===== config.mk =====
export PLATFORM = asap7
export DESIGN_NAME = spi_master_ctrl
export DESIGN_NICKNAME = d
export VERILOG_FILES = /design/src/rtl/spi_master_ctrl.sv
export SDC_FILE = /design/constraint.sdc
export NUM_CORES = 1
export LEC_CHECK = 0
export BUFFER_PORTS_ARGS = -buffer_cell BUFx4_ASAP7_75t_R
export CORE_AREA = 3 3 11.3 11.5
export CORNER = BC
export DETAILED_ROUTE_END_ITERATION = 7
export DIE_AREA = 0 0 14.3 14.5
export GPL_ROUTABILITY_DRIVEN = 0
export PLACE_DENSITY = 0.67
export REMOVE_ABC_BUFFERS = 1
export SLEW_MARGIN = 5
export SYNTH_ARGS = -nofsm -noshare
export SYNTH_HDL_FRONTEND = slang
export SYNTH_SLANG_ARGS = --single-unit

===== constraint.sdc =====
# times in ps, capacitances in fF
create_clock -name clk -period 200 [get_ports clk]
set_input_delay 20 -clock clk [delete_from_list [all_inputs] [get_ports clk]]
set_output_delay 20 -clock clk [all_outputs]
set_load 2 [all_outputs]

===== src/rtl/spi_master_ctrl.sv =====
// SPI master for the shared-clock SPI link.
// Takes 10-bit command words over a valid/ready port and sends each one as a
// single SS_n-low frame, MSB first. Frames carry the opcode bit once, then the
// full word. Read-data commands (opcode 2'b11) wait a fixed turnaround, then
// capture one MISO byte and present it with a one-cycle rd_valid pulse.
//
// Host handshake: a command transfers on the rising edge where cmd_valid and
// cmd_ready are both high. cmd_ready depends only on registered state (and
// rst), never on cmd_valid. The host holds cmd_valid and cmd_data until it sees
// the transfer, and may change cmd_data freely afterwards.
module spi_master_ctrl #(
   parameter int TA_CYCLES  = 2,
   parameter int GAP_CYCLES = 1
) (
   input  logic       clk,
   input  logic       rst,
   input  logic       cmd_valid,
   output logic       cmd_ready,
   input  logic [9:0] cmd_data,
   output logic       SS_n,
   output logic       MOSI,
   input  logic       MISO,
   output logic [7:0] rd_data,
   output logic       rd_valid,
   output logic       busy,
   output logic [2:0] state_dbg
);

   typedef enum logic [2:0] {
      S_IDLE  = 3'd0,
      S_CMD   = 3'd1,
      S_SHIFT = 3'd2,
      S_TURN  = 3'd3,
      S_RECV  = 3'd4,
      S_GAP   = 3'd5
   } state_t;

   // Wait counters count down to zero, so they load with length minus one.
   localparam logic [3:0] TA_LOAD  = 4'(TA_CYCLES - 1);
   localparam logic [3:0] GAP_LOAD = 4'(GAP_CYCLES - 1);

   state_t     state, state_nxt;
   logic [9:0] tx_shift, tx_shift_nxt;
   logic       is_read, is_read_nxt;
   logic [3:0] bit_cnt, bit_cnt_nxt;
   logic [3:0] wait_cnt, wait_cnt_nxt;
   logic [7:0] rx_shift, rx_shift_nxt;
   logic       ss_n_nxt;
   logic       mosi_nxt;
   logic [7:0] rd_data_nxt;
   logic       rd_valid_nxt;
   logic       accept;

   assign cmd_ready = (state == S_IDLE) & ~rst;
   assign accept    = cmd_valid & cmd_ready;
   assign busy      = (state != S_IDLE);
   assign state_dbg = state;

   // Next-state and next-output logic. SS_n and MOSI are computed for the
   // state being entered, so the registered pins line up with the state they
   // belong to.
   always_comb begin
      state_nxt    = state;
      tx_shift_nxt = tx_shift;
      is_read_nxt  = is_read;
      bit_cnt_nxt  = bit_cnt;
      wait_cnt_nxt = wait_cnt;
      rx_shift_nxt = rx_shift;
      ss_n_nxt     = 1'b1;
      mosi_nxt     = 1'b0;
      rd_data_nxt  = rd_data;
      rd_valid_nxt = 1'b0;

      unique case (state)
         S_IDLE: begin
            if (accept) begin
               state_nxt    = S_CMD;
               tx_shift_nxt = cmd_data;
               is_read_nxt  = (cmd_data[9:8] == 2'b11);
               ss_n_nxt     = 1'b0;
               mosi_nxt     = cmd_data[9];
            end
         end
         S_CMD: begin
            // The opcode bit goes out once here. Then the whole word goes out.
            state_nxt   = S_SHIFT;
            bit_cnt_nxt = 4'd9;
            ss_n_nxt    = 1'b0;
            mosi_nxt    = tx_shift[9];
         end
         S_SHIFT: begin
            if (bit_cnt == 4'd0) begin
               if (is_read) begin
                  state_nxt    = S_TURN;
                  wait_cnt_nxt = TA_LOAD;
                  ss_n_nxt     = 1'b0;
               end else begin
                  state_nxt    = S_GAP;
                  wait_cnt_nxt = GAP_LOAD;
               end
            end else begin
               bit_cnt_nxt  = bit_cnt - 4'd1;
               tx_shift_nxt = {tx_shift[8:0], 1'b0};
               ss_n_nxt     = 1'b0;
               mosi_nxt     = tx_shift[8];
            end
         end
         S_TURN: begin
            ss_n_nxt = 1'b0;
            if (wait_cnt == 4'd0) begin
               state_nxt   = S_RECV;
               bit_cnt_nxt = 4'd7;
            end else begin
               wait_cnt_nxt = wait_cnt - 4'd1;
            end
         end
         S_RECV: begin
            rx_shift_nxt[bit_cnt[2:0]] = MISO;
            if (bit_cnt == 4'd0) begin
               // Publish the byte, including this last sample, on entry to GAP.
               state_nxt    = S_GAP;
               wait_cnt_nxt = GAP_LOAD;
               rd_data_nxt  = rx_shift_nxt;
               rd_valid_nxt = 1'b1;
            end else begin
               bit_cnt_nxt = bit_cnt - 4'd1;
               ss_n_nxt    = 1'b0;
            end
         end
         S_GAP: begin
            if (wait_cnt == 4'd0) begin
               state_nxt = S_IDLE;
            end else begin
               wait_cnt_nxt = wait_cnt - 4'd1;
            end
         end
         default: begin
            state_nxt = S_IDLE;
         end
      endcase
   end

   // State, datapath and output registers. Reset drops any partial frame.
   always_ff @(posedge clk) begin
      if (rst) begin
         state    <= S_IDLE;
         tx_shift <= '0;
         is_read  <= 1'b0;
         bit_cnt  <= '0;
         wait_cnt <= '0;
         rx_shift <= '0;
         SS_n     <= 1'b1;
         MOSI     <= 1'b0;
         rd_data  <= 8'h00;
         rd_valid <= 1'b0;
      end else begin
         state    <= state_nxt;
         tx_shift <= tx_shift_nxt;
         is_read  <= is_read_nxt;
         bit_cnt  <= bit_cnt_nxt;
         wait_cnt <= wait_cnt_nxt;
         rx_shift <= rx_shift_nxt;
         SS_n     <= ss_n_nxt;
         MOSI     <= mosi_nxt;
         rd_data  <= rd_data_nxt;
         rd_valid <= rd_valid_nxt;
      end
   end

endmodule


; Word-level counts from Yosys, hierarchy flattened
; Cells that the tools add are included.
; W data, S select, Z words.
[totals]
word_cells = 79
reg_bits = 41
[classes]
reduce_logical = 18
magnitude_cmp = 2
n_mux = 29
eq_ne = 14
bitwise = 4
n_addsub = 2
[ops]
columns = operator, count
row1 = $pmux W4 S3, 2
row2 = $mux W10, 2
row3 = $mux W4, 5
row4 = $pmux W10 S2, 1
row5 = $mux W3, 6
row6 = $pmux W3 S6, 1
row7 = $ne A2 B2 Y1 const B, 8
row8 = $reduce_bool A3 Y1, 3
row9 = $bwmux W8, 1
row10 = $logic_not A4 Y1, 2
row11 = $mux W1, 8
row12 = $reduce_or A2 Y1, 4
row13 = $sub A4 B1 Y4 const B, 2
row14 = $eq A3 B2 Y1 const B, 2
row15 = $eq A3 B3 Y1 const B, 2
row16 = $reduce_and A3 Y1, 2
row17 = $reduce_and A5 Y1, 1
row18 = $lt A3 B4 Y1 const B, 1
row19 = $pmux W1 S4, 1
row20 = $reduce_and A2 Y1, 2
row21 = $reduce_and A4 Y1, 1
row22 = $demux W1 S3, 1
row23 = $eq A3 B1 Y1 const B, 1
row24 = $ge A3 B1 Y1 const B, 1
row25 = 7 further kinds, 9

; Depth between registers and ports, before layout
; Gate-level depths: netlist (run 1).
[logic_depth]
depth_word = 5
mapped_depth = 6
depth_no_buf = 4

; Worst setup path before layout (run 1)
; OpenSTA, ideal clock, no wires.
[synth_path]
path_kind = register -> register
startpoint = register bit_cnt[2]
endpoint = register tx_shift[1]
slack_ps = 23.1
t_required_ps = 184.8
arrival_ps = 161.7
setup_ps = 15.2
synth_period_minus_slack_ps = 176.9
n_path_buf = 2
stages_incl_launch_ff = 7
path_cell_list = DFFHQNx1 AND4x1 BUFx3 OR3x1 BUFx3 NAND2x1 OA211x2
[synth_between]
elab_chain_len = 3
[synth_rtl]
columns = item, line_no
row1 = start: declaration, 45  ; logic [3:0] bit_cnt, bit_cnt_nxt;
row2 = start signal: assignment, 160  ; bit_cnt <= bit_cnt_nxt;
row3 = $logic_not A4 Y1, 92  ; if (bit_cnt == 4'd0) begin
row4 = $ne A2 B2 Y1 (no source line), -
row5 = $reduce_and A3 Y1 (no source line), -
row6 = end signal: assignment, 158  ; tx_shift <= tx_shift_nxt;
row7 = end: declaration, 43  ; logic [9:0] tx_shift, tx_shift_nxt;
; No other way between the ends.
; A chain may end at the register's enable or synchronous reset.

; Worst setup path after layout (run 1)
[layout_path]
startpoint = register state[1], in the netlist state_dbg[1]
endpoint = output cmd_ready
[layout_between]
elab_chain_len = 2
[layout_rtl]
columns = item, line_no
row1 = start: declaration, 42  ; state_t state, state_nxt;
row2 = start signal: assignment, 157  ; state <= state_nxt;
row3 = $logic_not A3 Y1, 54  ; assign cmd_ready = (state == S_IDLE) & ~rst;
row4 = $and A1 B1 Y1, 54
row5 = end: declaration, 18  ; output logic cmd_ready,
; No other way between the ends.

==> metrics, run 1 <==
leading area contributor after synthesis=DFFHQNx1; Die ar.=approximately 210 um^2; WL final=between 600 and 700 um; Detail Route Antenna Nets=0; Slew Limit Fails=0; status=finished clean; M2 Wirelength=around 300 um; number of remaining DRC errors=0; DR iter-0 viols=between 90 and 100; synth unique cells=33; Worst EP arrival=between 150 and 200 ps; Setup WS post-layout=around 8 ps; Hold Path Class=in2reg; port bufs=29; Place WS=8.93 ps; Power Density=roughly 43000 nW/um^2; Mean Syn Cell Area=0.127 um^2; synth top area cells=DFFHQNx1, AOI211x1, OA211x2; Sink Count=40; num ports=30; maximum number of pins on one net before global-route repair=17; slew margin rel.=0.789; mapped cell area=33.3 um^2; Worst Tran Pin Value=between 60 and 70 ps; CTS Buf Count=5; post-layout util=0.594; area grow syn2layout=19.2%; die height=roughly 15 um; commonest non-fill, non-tap cells in the layout=DFFHQNx1, INVx1, BUFx4, BUFx3; sequential area share after synthesis=0.350; f_max=roughly 5200 MHz; Post-DP HPWL=approximately 500 um; max-cap viol count=0; fin area=39.8 um^2; per-cell routed wire length=~1.8 um; CTS tree=built; fin crit period=192 ps; LEAKAGE=26.0 nW; vias in the first global route=between 2000 and 2500; most common cell after layout, fill and taps aside=DFFHQNx1; Yosys reg bits=40; aggregate global-route resource usage=0.0392; Nets=319; diode count=0; die width=14.3 um; 1st-pass router iterations=4; main combinational cell family by area after synthesis=compound AO/OA/AOI/OAI gates; clock skew=approximately 4.1 ps; Clock Tree Root=BUFx2; Warnings, synthesis=1; crit share post-route=0.960; CORE AREA=between 60 and 70 um^2; fill count=approximately 390; vias=2485; simple-gate area share of the yosys netlist=0.213; XOR/XNOR Fraction of Synth Area=0.0149; clk buf depth=2; Peak supply drop=just over 9000 uV; Critical Path Fanout Max=8; placed inst area=between 30 and 40 um^2; Tot Pwr=~0.0017 W; M3 WL=slightly below 300 um; CTS HTree Levels=2; # rows=30; Syn Inst Count=263; routed length on M4=approximately 56 um; Yosys top cell area share=0.350; grt total ovfl=0; fraction of layout cells with a size suffix above 1=0.418; Clk Latency, worst-skew pair=around 40 ps; DR vias/cell=slightly below 7; Initial Util=0.498; post-route setup TNS=0 ps; post-synthesis adder-cell area fraction=0; global-route wire length before repair=approximately 1100 um; startpoint types=flip-flop; Final Setup Violations=0; final hold vios=0; CP Data Required Time=180 ps; CP Capture Type=primary output; complex-gate fraction of the synthesized area=0.323; Worst-path clk slew=29 ps; critical path class=reg2out; unrepaired setup endpoints after global routing=false
==> kinds of logic (layout without fill, tap and decap cells) <==
group                     after synthesis  in the layout
AOI/OAI and AO/OA                      89             89
xor gates and xnor gates                3              3
buffers and inverters                  56             99
DFF                                    40             40
and+or+nand+nor                        75             75
==> report_power, final <==
| group | switching, W | internal [W] |
|---|---|---|
| clock | 0.000107 | 0.000137 |
| combinational | 0.000508 | 0.000471 |
| sequential | 0.0000376 | 0.000445 |
| total | 0.000653 | 0.00105 |
==> critical path: stages (launching register included) <==
cell and delay (ps):
DFFHQNx2 49, BUFx3 17, AND2x2 24, AND3x1 21, BUFx4 19
==> worst paths after layout <==
check                           slack [ps]         start         end  depth (start not counted)
worst max register to register          14  state_dbg[2]     is_read                          6
worst min-delay path                     6           rst     is_read                          3
worst max-delay path                     8  state_dbg[1]   cmd_ready                          4
worst min register to register          41    rd_data[4]  rd_data[4]                          1
==> cells in the mapped netlist (all sizes together) <==
cell	n
OR5	1
NOR3	2
AND2	19
INV	37
AO32	3
OR4	3
AND5	2
OA211	19
OA21	15
NAND2	11
BUF	19
AO22	1
XOR2	2
OAI22	1
NOR2	4
AO221	8
OA22	1
AND3	9
AOI21	5
AOI211	14
OR3	10
DFFHQN	40
AO21	18
OAI21	4
OR2	4
XNOR2	1
NAND3	1
AND4	9
==> state kept, by name, summed over array words and instances (netlist names) <==
signal	count
rx_shift	7
rd_data	8
rd_valid	1
SS_n	1
MOSI	1
wait_cnt	4
tx_shift	10
bit_cnt	4
is_read	1
state_dbg	3
==> what timing repair did <==
item | in CTS | in global routing
endpoints found under the setup margin | 2 | 0
gates resized for setup | 2 | 0
hold buffers | 1 | 0
hold endpoints to repair | 2 | 0
setup buffers | 4 | 0
==> metal layers <==
layer / vias up / track usage / part of all wire
M4: 23 / 0.0151 / 0.083
M3: 121 / 0.0690 / 0.43
M6: 0 / 0 / 0
M7: - / 0 / 0
M5: 0 / 0.0142 / 0.045
M2: 1325 / 0.0928 / 0.44
M1: 1016 / - / -
==> metrics by stage <==
stage          hold slack [ps]  std cells
2_1_floorplan             14.7        244
3_3_place_gp              38.8        353
3_5_place_dp              39.1        353
4_1_cts                   4.94        366
5_1_grt                   3.62        366
6_report                  6.35        366
==> final cells by class <==
class | instances | area (um^2) | share of cell area
clock inverter | 1 | 0.0729 | 0.00183
timing repair buffer | 54 | 5.19 | 0.131
multi-input combinational | 167 | 18.4 | 0.462
tap | 60 | 1.75 | 0.0440
sequential | 40 | 11.7 | 0.294
clock buffer | 7 | 1.04 | 0.0260
inverter | 37 | 1.65 | 0.0414
Power figures use the tool's default switching activity.
==> run 2: changes to the inputs <==
- CORE_AREA: 3 3 11.3 11.5 -> 3 3 13.9 14.1
- DIE_AREA: 0 0 14.3 14.5 -> 0 0 16.9 17.1
- PLACE_DENSITY: 0.67 -> 0.44
==> metrics, run 2 (synthesis gave the netlist of run 1 again) <==
largest registers=tx_shift x10, rd_data x8, rx_shift x7; Clk Latency, worst-skew pair=44 ps; Max stage delay on crit path=about 44 ps; die width=16.9 um; maximum number of pins on one net before global-route repair=19; CTS HTree Levels=2; slowest cell on the critical path=DFFHQNx1; startpoint types=flip-flop; storage element area=roughly 12 um^2; per-cell routed wire length=approximately 2.0 um; CTS Buf Count=5; Worst EP arrival=between 150 and 200 ps; vias=between 2000 and 2500; Critical Path Fanout Max=15; Post-DP HPWL=slightly below 600 um; grt total ovfl=0; Detail Route Antenna Nets=0; Clock Tree Root=BUFx4; LEAKAGE=25.6 nW; worst hold margin=~3.5 ps; reg2reg path depth=5; # rows=40; hold path cells=4; CP Capture Type=primary output; diode count=0; Setup WS post-layout=about 11 ps; critical path class=reg2out; commonest non-fill, non-tap cells in the layout=DFFHQNx1, INVx1, BUFx4, OA211x2, BUFx3; unrepaired setup endpoints after global routing=false; crit-path cells=BUFx6f -> AND2x4 -> AND3x1 -> BUFx4; worst reg2reg path startpoint=state_dbg[1]; Critical Path Stages=4; crit share post-route=0.947; Hold Crit Start=cmd_data[8]; slew margin rel.=0.834; max reg flops=10; Multi-input gate area=approximately 18 um^2; Worst setup startpoint=state_dbg[1]; Peak supply drop=10200 uV; Worst-path clk slew=19 ps; Biggest register=tx_shift; final hold vios=0; Power Density=a little over 40000 nW/um^2; Worst Tran Pin Value=approximately 53 ps; Hold Path Class=in2reg; num ports=30; Slew Limit Fails=0; f_max=between 5000 and 6000 MHz; aggregate global-route resource usage=0.0319; CTS tree=built; clk buf depth=2; Place WS=13.2 ps; CP Data Required Time=roughly 180 ps; WL final=around 770 um; Die ar.=roughly 290 um^2; Final Setup Violations=0; DR vias/cell=6.38; number of remaining DRC errors=0; Initial Util=0.284; CORE AREA=roughly 120 um^2; port bufs=29; global-route wire length before repair=1200 um; 1st-pass router iterations=4; fill count=between 500 and 600; reg2reg setup slack=around 13 ps; fraction of layout cells with a size suffix above 1=0.416; DR iter-0 viols=84; area grow syn2layout=20.1%; status=finished clean; most common cell after layout, fill and taps aside=DFFHQNx1; CP Buf/Inv Count=2; clock skew=roughly 3.0 ps; max-cap viol count=0; fin crit period=between 150 and 200 ps; Sink Count=40; critical path's top delay family=flip-flops; vias in the first global route=2317; Nets=about 320; die height=around 17 um
run 2: cell types whose count changed in the layout (fill, tap and decap cells not counted):
| cell | delta |
|---|---|
| BUFx6f | +2 |
| BUFx2 | -4 |
| AND2x4 | +1 |
| BUFx12 | -1 |
| AND3x1 | -1 |
| DFFHQNx1 | +1 |
| BUFx24 | -1 |
| BUFx4 | +5 |
| INVx3 | +2 |
| AND3x2 | +1 |
| AND2x2 | -1 |
| BUFx3 | -4 |
| DFFHQNx2 | -1 |
run 2: final timing paths:
path	endpoint
setup / recovery	cmd_ready
hold / removal	is_read
hold reg to reg	rd_data[0]
setup reg to reg	tx_shift[1]
run 2: worst register-to-register path, stage by stage (launching register included):
cell and delay, ps:
DFFHQNx1 44, BUFx3 23, INVx2 11, OR4x2 43, NAND2x1 32, OA211x2 27
run 2: area by class of cell:
| cell class | count | share of cell area |
|---|---|---|
| multi-input cells | 167 | 0.461 |
| clock inverters | 3 | 0.00546 |
| flip-flops and latches | 40 | 0.292 |
| inverters | 37 | 0.0412 |
| repair buffers | 53 | 0.130 |
| clock buffers | 5 | 0.0127 |
| well taps | 80 | 0.0583 |
run 2: routing by layer:
metal | global-route usage | up-vias | routed length [um]
M1 | - | 1014 | -
M2 | 0.0707 | 1331 | 325
M3 | 0.0590 | 91 | 356
M4 | 0.0168 | 22 | 65
M5 | 0.00939 | 0 | 24
M6 | 0 | 0 | 0
M7 | 0 | - | 0
run 2: per-stage QoR:
stage / area, um^2 / total power, W / instances / setup TNS [ps] / utilization
global route: 40.0 / 0.00172 / 385 / 0 / 0.342
finish: 40.0 / 0.00165 / 385 / 0 / 0.342
detailed placement: 38.9 / 0.00148 / 374 / 0 / 0.332
global placement: 38.9 / 0.00148 / 374 / 0 / 0.332
CTS: 40.1 / 0.00167 / 386 / 0 / 0.342
floorplan: 31.7 / 0.00122 / 244 / -219 / -
run 2: timing repair:
item / 4_1_cts / 5_1_grt
gates cloned: 0 / 0
hold buffers: 2 / 0
gates resized for setup: 1 / 2
endpoints found under the setup margin: 1 / 2
setup buffers: 2 / 0
hold endpoints to repair: 1 / 0
run 2: where the power goes:
part	total, W	leakage (nW)	internal, W	switching, W
sequential	0.000485	6.57	0.000445	0.0000399
clock	0.000180	0.527	0.0000682	0.000111
combinational	0.000987	18.5	0.000476	0.000511
